`src/rtl/uart_rx_oversampled.sv`:
```
`default_nettype none
// ============================================================================
// Module   : uart_rx_oversampled
// Brief    : 16x-oversampled UART receiver with start-bit validation,
//            optional parity and stop-bit checking.
// Revision : 1.0 - initial release
// ============================================================================
module uart_rx_oversampled #(
    parameter int DATA_BITS  = 8,
    parameter int SB_TICKS   = 16,
    parameter int PARITY_EN  = 0,
    parameter int PARITY_ODD = 0
) (
    input  logic                 clk,
    input  logic                 reset,
    input  logic                 tick,
    input  logic                 rx,
    output logic [DATA_BITS-1:0] rx_data,
    output logic                 rx_valid,
    output logic                 frame_err,
    output logic                 parity_err,
    output logic                 busy
);

    localparam int   c_MAX_TICKS = (SB_TICKS > 16) ? SB_TICKS : 16;
    localparam int   c_CNT_W     = $clog2(c_MAX_TICKS);
    localparam int   c_BIT_W     = $clog2(DATA_BITS);
    localparam logic c_PAR_EN    = (PARITY_EN != 0);
    localparam logic c_PAR_ODD   = (PARITY_ODD != 0);

    localparam logic [2:0] c_IDLE   = 3'd0;
    localparam logic [2:0] c_START  = 3'd1;
    localparam logic [2:0] c_DATA   = 3'd2;
    localparam logic [2:0] c_PARITY = 3'd3;
    localparam logic [2:0] c_STOP   = 3'd4;

    logic                 r_rx_meta;
    logic                 r_rx_s;
    logic [2:0]           r_state;
    logic [2:0]           w_state_next;
    logic [c_CNT_W-1:0]   r_s_cnt;
    logic [c_BIT_W-1:0]   r_n;
    logic [DATA_BITS-1:0] r_shreg;
    logic                 r_pbit;
    logic [DATA_BITS-1:0] r_rx_data;
    logic                 r_valid;
    logic                 r_ferr;
    logic                 r_perr;

    logic w_mid;
    logic w_full;
    logic w_stop_end;
    logic w_last_bit;
    logic w_perr;
    logic w_ferr;

    assign w_mid      = (r_s_cnt == c_CNT_W'(7));
    assign w_full     = (r_s_cnt == c_CNT_W'(15));
    assign w_stop_end = (r_s_cnt == c_CNT_W'(SB_TICKS - 1));
    assign w_last_bit = (r_n == c_BIT_W'(DATA_BITS - 1));
    assign w_perr     = c_PAR_EN & ((^r_shreg ^ r_pbit) != c_PAR_ODD);
    assign w_ferr     = ~r_rx_s;

    // Two-flop synchroniser; idles high so reset does not look like a start edge
    always_ff @(posedge clk) begin
        if (reset) begin
            r_rx_meta <= 1'b1;
            r_rx_s    <= 1'b1;
        end else begin
            r_rx_meta <= rx;
            r_rx_s    <= r_rx_meta;
        end
    end

    always_ff @(posedge clk) begin
        if (reset) begin
            r_state <= c_IDLE;
        end else begin
            r_state <= w_state_next;
        end
    end

    always_comb begin
        w_state_next = r_state;
        case (r_state)
            c_IDLE: begin
                if (!r_rx_s) w_state_next = c_START;
            end
            c_START: begin
                if (tick && w_mid) w_state_next = r_rx_s ? c_IDLE : c_DATA;
            end
            c_DATA: begin
                if (tick && w_full && w_last_bit)
                    w_state_next = c_PAR_EN ? c_PARITY : c_STOP;
            end
            c_PARITY: begin
                if (tick && w_full) w_state_next = c_STOP;
            end
            c_STOP: begin
                if (tick && w_stop_end) w_state_next = c_IDLE;
            end
            default: w_state_next = c_IDLE;
        endcase
    end

    always_ff @(posedge clk) begin
        if (reset) begin
            r_s_cnt   <= '0;
            r_n       <= '0;
            r_shreg   <= '0;
            r_pbit    <= 1'b0;
            r_rx_data <= '0;
            r_valid   <= 1'b0;
            r_ferr    <= 1'b0;
            r_perr    <= 1'b0;
        end else begin
            r_valid <= 1'b0;
            r_ferr  <= 1'b0;
            r_perr  <= 1'b0;
            case (r_state)
                c_IDLE: begin
                    if (!r_rx_s) r_s_cnt <= '0;
                end
                c_START: begin
                    if (tick) begin
                        if (w_mid) begin
                            r_s_cnt <= '0;
                            r_n     <= '0;
                        end else begin
                            r_s_cnt <= r_s_cnt + c_CNT_W'(1);
                        end
                    end
                end
                c_DATA: begin
                    if (tick) begin
                        if (w_full) begin
                            r_shreg <= {r_rx_s, r_shreg[DATA_BITS-1:1]};
                            r_s_cnt <= '0;
                            if (!w_last_bit) r_n <= r_n + c_BIT_W'(1);
                        end else begin
                            r_s_cnt <= r_s_cnt + c_CNT_W'(1);
                        end
                    end
                end
                c_PARITY: begin
                    if (tick) begin
                        if (w_full) begin
                            r_pbit  <= r_rx_s;
                            r_s_cnt <= '0;
                        end else begin
                            r_s_cnt <= r_s_cnt + c_CNT_W'(1);
                        end
                    end
                end
                c_STOP: begin
                    if (tick) begin
                        if (w_stop_end) begin
                            // Data is published even for errored frames
                            r_rx_data <= r_shreg;
                            r_valid   <= ~w_ferr & ~w_perr;
                            r_ferr    <= w_ferr;
                            r_perr    <= w_perr;
                            r_s_cnt   <= '0;
                        end else begin
                            r_s_cnt <= r_s_cnt + c_CNT_W'(1);
                        end
                    end
                end
                default: r_s_cnt <= '0;
            endcase
        end
    end

    always_comb begin
        busy = (r_state != c_IDLE);
    end

    assign rx_data    = r_rx_data;
    assign rx_valid   = r_valid;
    assign frame_err  = r_ferr;
    assign parity_err = r_perr;

endmodule
`default_nettype wire
```
`config.mk`:
```
export PLATFORM = asap7
export DESIGN_NAME = uart_rx_oversampled
export DESIGN_NICKNAME = d
export VERILOG_FILES = /design/src/rtl/uart_rx_oversampled.sv
export SDC_FILE = /design/constraint.sdc
export NUM_CORES = 1
export LEC_CHECK = 0
export BUFFER_PORTS_ARGS = -buffer_cell BUFx3_ASAP7_75t_R
export CAP_MARGIN = 20
export CORE_MARGIN = 1
export CORE_UTILIZATION = 50
export CORNER = TC
export CTS_CLUSTER_SIZE = 12
export DETAILED_ROUTE_END_ITERATION = 8
export GPL_ROUTABILITY_DRIVEN = 0
export PLACE_DENSITY = 0.73
export SYNTH_ARGS = -nofsm -noshare
export SYNTH_HDL_FRONTEND = slang
export SYNTH_SLANG_ARGS = --single-unit
```
`constraint.sdc`:
```
# times in ps, capacitances in fF
create_clock -name clk -period 312 [get_ports clk]
set_clock_uncertainty 5 [all_clocks]
set_input_delay 0 -clock clk [delete_from_list [all_inputs] [get_ports clk]]
set_output_delay 0 -clock clk [all_outputs]
set_load 5 [all_outputs]
```
==> run summary, run 1 <==
The final antenna diode count was 0; the maximum VDD drop was 2410 uV. For this design the static power due to leakage is 0.0236 uW. Clock latency on the worst-skew pair, taken at its later pin, is 52 ps.

Category of the critical setup timing path: flop to flop. The tool flagged a number of max-cap violations equal to 0. Detailed routing inserted a total of 1445 vias. For the final-layout setup total negative slack, the log shows 0 ps. Row generation in the floorplan step produced 23 rows. After detailed routing, the average wire length per cell comes to 1.38 microns. For the cell area reported after detailed placement, the log shows 23.1 sq um.

The all-layer global routing usage is 0.0634, and the die width is 8.53 microns. The tools report the buffer levels on the longest clock path as 2. In this run, synthesis produced a sequential element count of 30. The final-report max-slew violation count is 0, and the biggest fanout along the worst timing path is 15. Counting the fill cells in the layout gives 222. The core region is 40.2 sq um.

The routed wire length came out at 329 microns. The total overflow reported by the global router is 0, and the fraction of final layout cells with drive strength greater than 1 is 0.344. The floorplan step set the die height to 8.53 microns. The number of warnings reported in the yosys synthesis log came out at 1. The number of global-route vias before repair was 1348; the required time at the endpoint of the critical path was 357 ps. Final clock period utilization by the worst path: 0.906. The relative slew slack is 0.716, and the transition time of the tightest slew-check pin is 90.8 ps. Static timing analysis puts the maximum clock frequency at 3540 MHz. After technology mapping, the gate count stands at 170. The flow ran to the end, and the final reports show no timing, DRC or antenna violations. Subtracting the final worst setup slack from the clock period gives 283 ps.

For this run, the detailed router's first-pass iteration total came to 2. The ratio of routed vias to standard cells came out at 6.07. The type of the worst min-delay path was input port to flop.

The mean area per synthesized cell works out to 0.125 sq um. TritonCTS built the clock tree. The power density normalized to cell area works out to 9160 nW/um^2.

In the final design database the tool counted 195 nets. Post-CTS repair changed the size of 0 cells. The run gives 0 as the setup fix buffers added after clock tree synthesis. The logs give 0 for the number of endpoints failing setup at the final stage and 5 for the number of buffers added by the clock tree synthesis step. The number of port buffers is 14, and the number of buffers added to fix hold violations after cts is 8. Setup repair after global routing left no endpoint under its margin. Once detail routing completed, the nets flagged for antenna violations numbered 0.

The sequential fraction of the synthesis area is 0.410, and the post-DP HPWL is 246 microns. Counting every sink on the clock net gives 30. For the first-pass GRT wire length, the log shows 569 microns. The logs give 0 for the final hold violation count and 24.5 sq um for the final non-filler cell area.

Data on the critical path arrives at its endpoint at 328 ps. Timing analysis after detailed placement gives a worst setup slack of 31.6 ps. The tools report the distinct cell type count after synthesis as 25. The worst setup path is launched from a flop.

The clock tree synthesis step divided the H-tree into 2 levels. The tools report the clock root buffer as BUFx2_ASAP7_75t_R. After clock tree synthesis, the clock-pin slew on the worst setup and hold paths is 30 ps. STA classifies the critical path endpoint as a flop. The logs give 21.3 sq um for the post-synthesis instance area and 16 for the I/O pin total. The synthesized netlist net count came out at 174. For the remaining design rule violation count, the log shows 0. After the first detailed-routing iteration, the DRC count stood at 26. Compared with the post-synthesis result, the final layout area differs by 14.8%. The die covers 72.8 sq um. The post-layout worst setup margin was 29.5 ps. The run gives 0.530 as the starting density of the core.

The run gives 19 as the maximum number of pins on one net before global-route repair.
layer usage:
| metal | global-route usage | routed length, microns | share of wire | up-vias |
|---|---|---|---|---|
| M1 | - | - | - | 608 |
| M2 | 0.131 | 132 | 0.40 | 765 |
| M3 | 0.124 | 160 | 0.49 | 60 |
| M4 | 0.0278 | 25 | 0.076 | 12 |
| M5 | 0.0279 | 11 | 0.033 | 0 |
| M6 | 0 | 0 | 0 | 0 |
| M7 | 0 | 0 | 0 | - |
sequential cells by signal, summed over array words and instances, names as in the netlist:
name       flops
r_rx_s         1
r_rx_meta      1
frame_err      1
r_shreg        8
rx_data        8
rx_valid       1
r_state        3
r_n            3
r_s_cnt        4
layout by cell type, fill, tap and decap left out, types with 2 or more instances in the layout:
cell type	n
NOR2x1_ASAP7_75t_R	2
OR4x1_ASAP7_75t_R	5
NAND2x1_ASAP7_75t_R	26
OR3x1_ASAP7_75t_R	8
DFFHQNx1_ASAP7_75t_R	30
AND5x1_ASAP7_75t_R	2
OA211x2_ASAP7_75t_R	16
BUFx10_ASAP7_75t_R	2
OA21x2_ASAP7_75t_R	5
BUFx2_ASAP7_75t_R	13
OR2x2_ASAP7_75t_R	3
AND3x1_ASAP7_75t_R	4
AOI21x1_ASAP7_75t_R	7
AND2x2_ASAP7_75t_R	6
AND4x1_ASAP7_75t_R	4
AO21x1_ASAP7_75t_R	7
OAI21x1_ASAP7_75t_R	3
BUFx3_ASAP7_75t_R	17
INVx1_ASAP7_75t_R	24
worst max-delay path, stage by stage (launching register included):
cell and delay (ps):
DFFHQNx1_ASAP7_75t_R 70, OR3x1_ASAP7_75t_R 42, OR3x1_ASAP7_75t_R 63, NOR2x2_ASAP7_75t_R 46
NAND2x1_ASAP7_75t_R 13, OA211x2_ASAP7_75t_R 37
through the flow:
stage | hold WS, ps | instances | power [uW] | utilization
final | 5.47 | 238 | 224 | 0.609
after global routing | 2.70 | 238 | 230 | 0.609
after CTS | 3.14 | 238 | 226 | 0.609
after detailed placement | 17.2 | 222 | 143 | 0.573
after global placement | 16.7 | 222 | 143 | 0.573
after floorplan | 5.12 | 170 | 141 | -
final cells by class:
class	instances	area (sq um)	area share
multi-input cells	103	10.3	0.422
repair buffers	25	2.07	0.0845
clock inverters	1	0.0729	0.00298
inverters	25	1.11	0.0452
clock buffers	7	0.773	0.0315
flip-flops and latches	30	8.75	0.357
well taps	46	1.34	0.0548
tie cells	1	0.0437	0.00179
logic make-up (layout without fill, tap and decap cells):
| group | Yosys count | in the layout | share of synthesized area |
|---|---|---|---|
| compound gates | 39 | 39 | 0.200 |
| xor+xnor | 1 | 1 | 0.00752 |
| buf+inv | 36 | 58 | 0.103 |
| flops | 30 | 30 | 0.410 |
| other cells | 1 | 1 | 0.00205 |
| simple gates | 63 | 63 | 0.277 |
cells in the mapped netlist:
cell type	instances	area share
DFFHQNx1_ASAP7_75t_R	30	0.41
AO21x1_ASAP7_75t_R	7	0.029
NOR2x1_ASAP7_75t_R	2	0.0082
OA21x2_ASAP7_75t_R	5	0.024
AOI21x1_ASAP7_75t_R	7	0.038
TIELOx1_ASAP7_75t_R	1	0.0021
INVx2_ASAP7_75t_R	1	0.0027
AND4x1_ASAP7_75t_R	4	0.019
AND3x1_ASAP7_75t_R	4	0.016
OAI21x1_ASAP7_75t_R	3	0.016
OR3x1_ASAP7_75t_R	8	0.033
NAND2x1_ASAP7_75t_R	26	0.11
AO32x1_ASAP7_75t_R	1	0.0055
NOR2x2_ASAP7_75t_R	1	0.0068
NAND3x1_ASAP7_75t_R	1	0.0075
OR4x1_ASAP7_75t_R	5	0.024
INVx1_ASAP7_75t_R	24	0.049
AND2x2_ASAP7_75t_R	6	0.025
OA211x2_ASAP7_75t_R	16	0.087
BUFx2_ASAP7_75t_R	7	0.024
NOR3x1_ASAP7_75t_R	1	0.0075
XNOR2x2_ASAP7_75t_R	1	0.0075
AND5x1_ASAP7_75t_R	2	0.011
BUFx6f_ASAP7_75t_R	4	0.027
OR2x2_ASAP7_75t_R	3	0.012
power breakdown:
group	total (uW)	switching, uW	internal, uW
clock	85.1	40.8	44.3
combinational	22.6	13.1	9.57
sequential	117	1.95	115
worst paths after layout:
kind / startpoint / to / slack (ps) / cells after the start
max: r_s_cnt[2] / rx_data[0] / 29 / 5
min: tick / r_state[1] / 5 / 4
min reg2reg: r_rx_meta / r_rx_s / 42 / 1
max reg2reg: r_s_cnt[2] / rx_data[0] / 29 / 5
Power figures use the tool's default switching activity.
==> inputs of run 2 (changes only) <==
--- a/config.mk
+++ b/config.mk
@@ -13,7 +13,7 @@
 export CTS_CLUSTER_SIZE = 12
 export DETAILED_ROUTE_END_ITERATION = 8
 export GPL_ROUTABILITY_DRIVEN = 0
-export PLACE_DENSITY = 0.73
+export PLACE_DENSITY = 0.76
 export SYNTH_ARGS = -nofsm -noshare
 export SYNTH_HDL_FRONTEND = slang
 export SYNTH_SLANG_ARGS = --single-unit
==> constraint.sdc (replaced) <==
# times in ps, capacitances in fF
create_clock -name clk -period 250 [get_ports clk]
set_clock_uncertainty 5 [all_clocks]
set_input_delay 0 -clock clk [delete_from_list [all_inputs] [get_ports clk]]
set_output_delay 0 -clock clk [all_outputs]
set_load 5 [all_outputs]
==> run 2 against run 1 <==
Compared with the run above:
- global-route usage up 0.47 points
- worst hold slack better by 1.9 ps
- die area did not move
- sequential share of layout area is 1.7 points lower
- largest power group unchanged
- highest routed layer unchanged
==> run summary, run 2 (synthesis results as in run 1) <==
The path with the worst hold slack has its endpoint at r_state[1]. The first-pass iteration count of the detailed router was 2. TritonCTS built the clock tree.

Across all layers, the routed design uses 1546 vias. In this run the worst setup path begins at r_s_cnt[0]. The first global-routing pass estimated 599 microns of wire. At the pin with the least slew margin, the transition time is 72.8 ps. The critical path is of the flop to flop type.

The source of the worst hold timing path was tick. Max-cap violations in this run came to 0. The count of nets left with antenna violations after detail routing was 0; the number of placement rows was 23. The tools report the M3 routed wirelength as 188 microns. The leakage power was 0.0265 uW. After detailed routing, the number of remaining DRC violations is 0. The most common library cell in the layout ignoring fill and taps is DFFHQNx1_ASAP7_75t_R.

The number of antenna diodes in the final layout is 0. The sequential cells in the finished layout cover a total of 8.75 sq um. The final critical delay including setup and external delays is 248 ps.

The tools report the wire length on M4 as 34 microns. Nature of the critical path endpoint: a flop. For this block, the routed nets add up to 370 microns of wire. After detailed routing, the average wire length per cell comes to 1.47 microns. The clock net in this run drives a total of 30 sinks. Prior to clock tree synthesis, the placed netlist has a worst setup slack of 7.92 ps. For this design the top-level I/O count stands at 16. The worst setup path is launched from a flop.

The worst hold path cell count was 4; the final net count was 208. Measured in cells, the most critical reg-to-reg path has a length of 6. Across all setup checks in the final design, the least slack found is 2.12 ps. Counting the fill cells in the layout gives 211. The number of DRC markers in iteration 0 is 42, and the total overflow reported by the global router is 0. The final clock period utilization by the worst path is 0.992, and the maximum number of pins on one net before global-route repair is 24. Setup repair after global routing could not meet its margin everywhere. For the footprint of the multi-input gates, the log shows 10.5 sq um.

For the buffer levels on the longest clock path, the log shows 2. In this run the critical register-to-register path is launched from r_s_cnt[0]. In this run, placement finished with an instance count of 235. The number of buffers added by the clock tree synthesis step was 5. In this run the worst path has a maximum fanout of 9.

Fraction of final layout cells with drive strength greater than 1: 0.385. In this run the standard cell core region covers 40.2 sq um. IR analysis of the VDD net gives a maximum drop of 3510 uV.

The tools report the required time at the endpoint of the critical path as 289 ps. The setup fix buffers added after clock tree synthesis was 0; the data arrival time at the worst-slack endpoint was 287 ps. Leaving out fill and tap cells, the most frequent cells in the layout are DFFHQNx1_ASAP7_75t_R, BUFx3_ASAP7_75t_R, NAND2x1_ASAP7_75t_R. For the maximum level of the CTS H-tree, the log shows 2. The run finished with clean final reports. Type of the worst min-delay path: input port to flop. The logs give 0.773 for the relative slew slack and 0 for the final-report max-slew violation count. The worst reg2reg path endpoint was r_shreg[7]. The synthesis-to-layout area growth is 20.7%. The tools report the post-DP HPWL as 272 microns.

Clock transition time at the flip-flop clock pins of the worst setup and hold paths: 31 ps. In this run the power density over the cells is 10600 nW/um^2. Clock latency on the worst-skew pair, taken at its later pin, is 51 ps. For the starting density of the core, the log shows 0.530. The number of global-route vias before repair is 1435. In this run the clock root is driven by a BUFx2_ASAP7_75t_R.

The detailed router put a total of 139 microns of wire on M2. Setup violations remaining at the end of the flow were counted as 0. Timing would allow up to 4030 MHz. The worst setup slack for register-to-register paths is 2 ps, and the final hold violation count is 0. The total die area was 72.8 sq um; the die width was 8.53 microns. Using the TritonRoute via totals, the vias-per-cell ratio works out to 6.16. The all-layer global routing usage came out at 0.0681. Number of port buffers: 14. The die height was 8.53 microns; the post-layout instance count excluding filler cells was 251.
==> run 2: changes by cell type in the layout (fill, tap and decap cells not counted) <==
| cell | before | now |
|---|---|---|
| AND2x2_ASAP7_75t_R | 6 | 5 |
| AND2x4_ASAP7_75t_R | 0 | 1 |
| BUFx10_ASAP7_75t_R | 2 | 1 |
| BUFx3_ASAP7_75t_R | 17 | 28 |
| BUFx4f_ASAP7_75t_R | 0 | 1 |
| BUFx6f_ASAP7_75t_R | 0 | 2 |
| INVx3_ASAP7_75t_R | 1 | 0 |
| NOR2x1_ASAP7_75t_R | 2 | 3 |
| OR3x1_ASAP7_75t_R | 8 | 7 |
| OR3x2_ASAP7_75t_R | 0 | 1 |
==> run 2: repair_timing <==
action / CTS / global route
resized for setup: 0 / 1
endpoints found under the hold margin: 8 / 0
hold buffers: 7 / 0
setup endpoints to repair: 0 / 6
==> run 2: final cells by class <==
class	instances	share of cell area
clock buffers	8	0.0294
inverters	25	0.0430
multi-input cells	104	0.408
flip-flops and latches	30	0.340
well taps	46	0.0521
tie cells	1	0.00170
repair buffers	37	0.126
==> run 2: worst max path at each step <==
stage                            end  slack (ps)  cells past startpoint
after floorplan           rx_data[6]         -15                      8
after global placement    r_s_cnt[2]          13                      5
after detailed placement      r_n[2]           8                      5
after CTS                 rx_data[4]           4                      5
after global routing      r_shreg[2]        -0.3                      6
final                     r_shreg[7]           2                      6
==> run 2: critical path, cell delays in order (launching register included) <==
cell and delay, ps:
DFFHQNx1_ASAP7_75t_R 58, BUFx3_ASAP7_75t_R 30, NOR3x1_ASAP7_75t_R 20, AND3x1_ASAP7_75t_R 37, AND2x2_ASAP7_75t_R 41, NAND2x1_ASAP7_75t_R 12
OA211x2_ASAP7_75t_R 36
==> run 2: per-layer routing <==
| metal | share of wire | track usage |
|---|---|---|
| M7 | 0 | 0 |
| M6 | 0 | 0 |
| M5 | 0.022 | 0.0236 |
| M4 | 0.092 | 0.0301 |
| M3 | 0.51 | 0.139 |
| M2 | 0.38 | 0.140 |
==> run 2: through the flow <==
step           TNS [ps]  power [uW]  area [sq um]   util  hold slack, ps
2_1_floorplan     -98.3         177          21.4      -            5.12
3_3_place_gp          0         180          24.4  0.606            16.9
3_5_place_dp          0         181          24.4  0.606            17.5
4_1_cts               0         274          25.6  0.637            4.69
5_1_grt          -0.259         280          25.7  0.640            4.04
6_report              0         273          25.7  0.640            7.37
==> run 2: where the power goes <==
group          switching, uW  internal, uW
Combinational           17.8          13.8
Clock                   48.9          48.0
Sequential              1.75           143
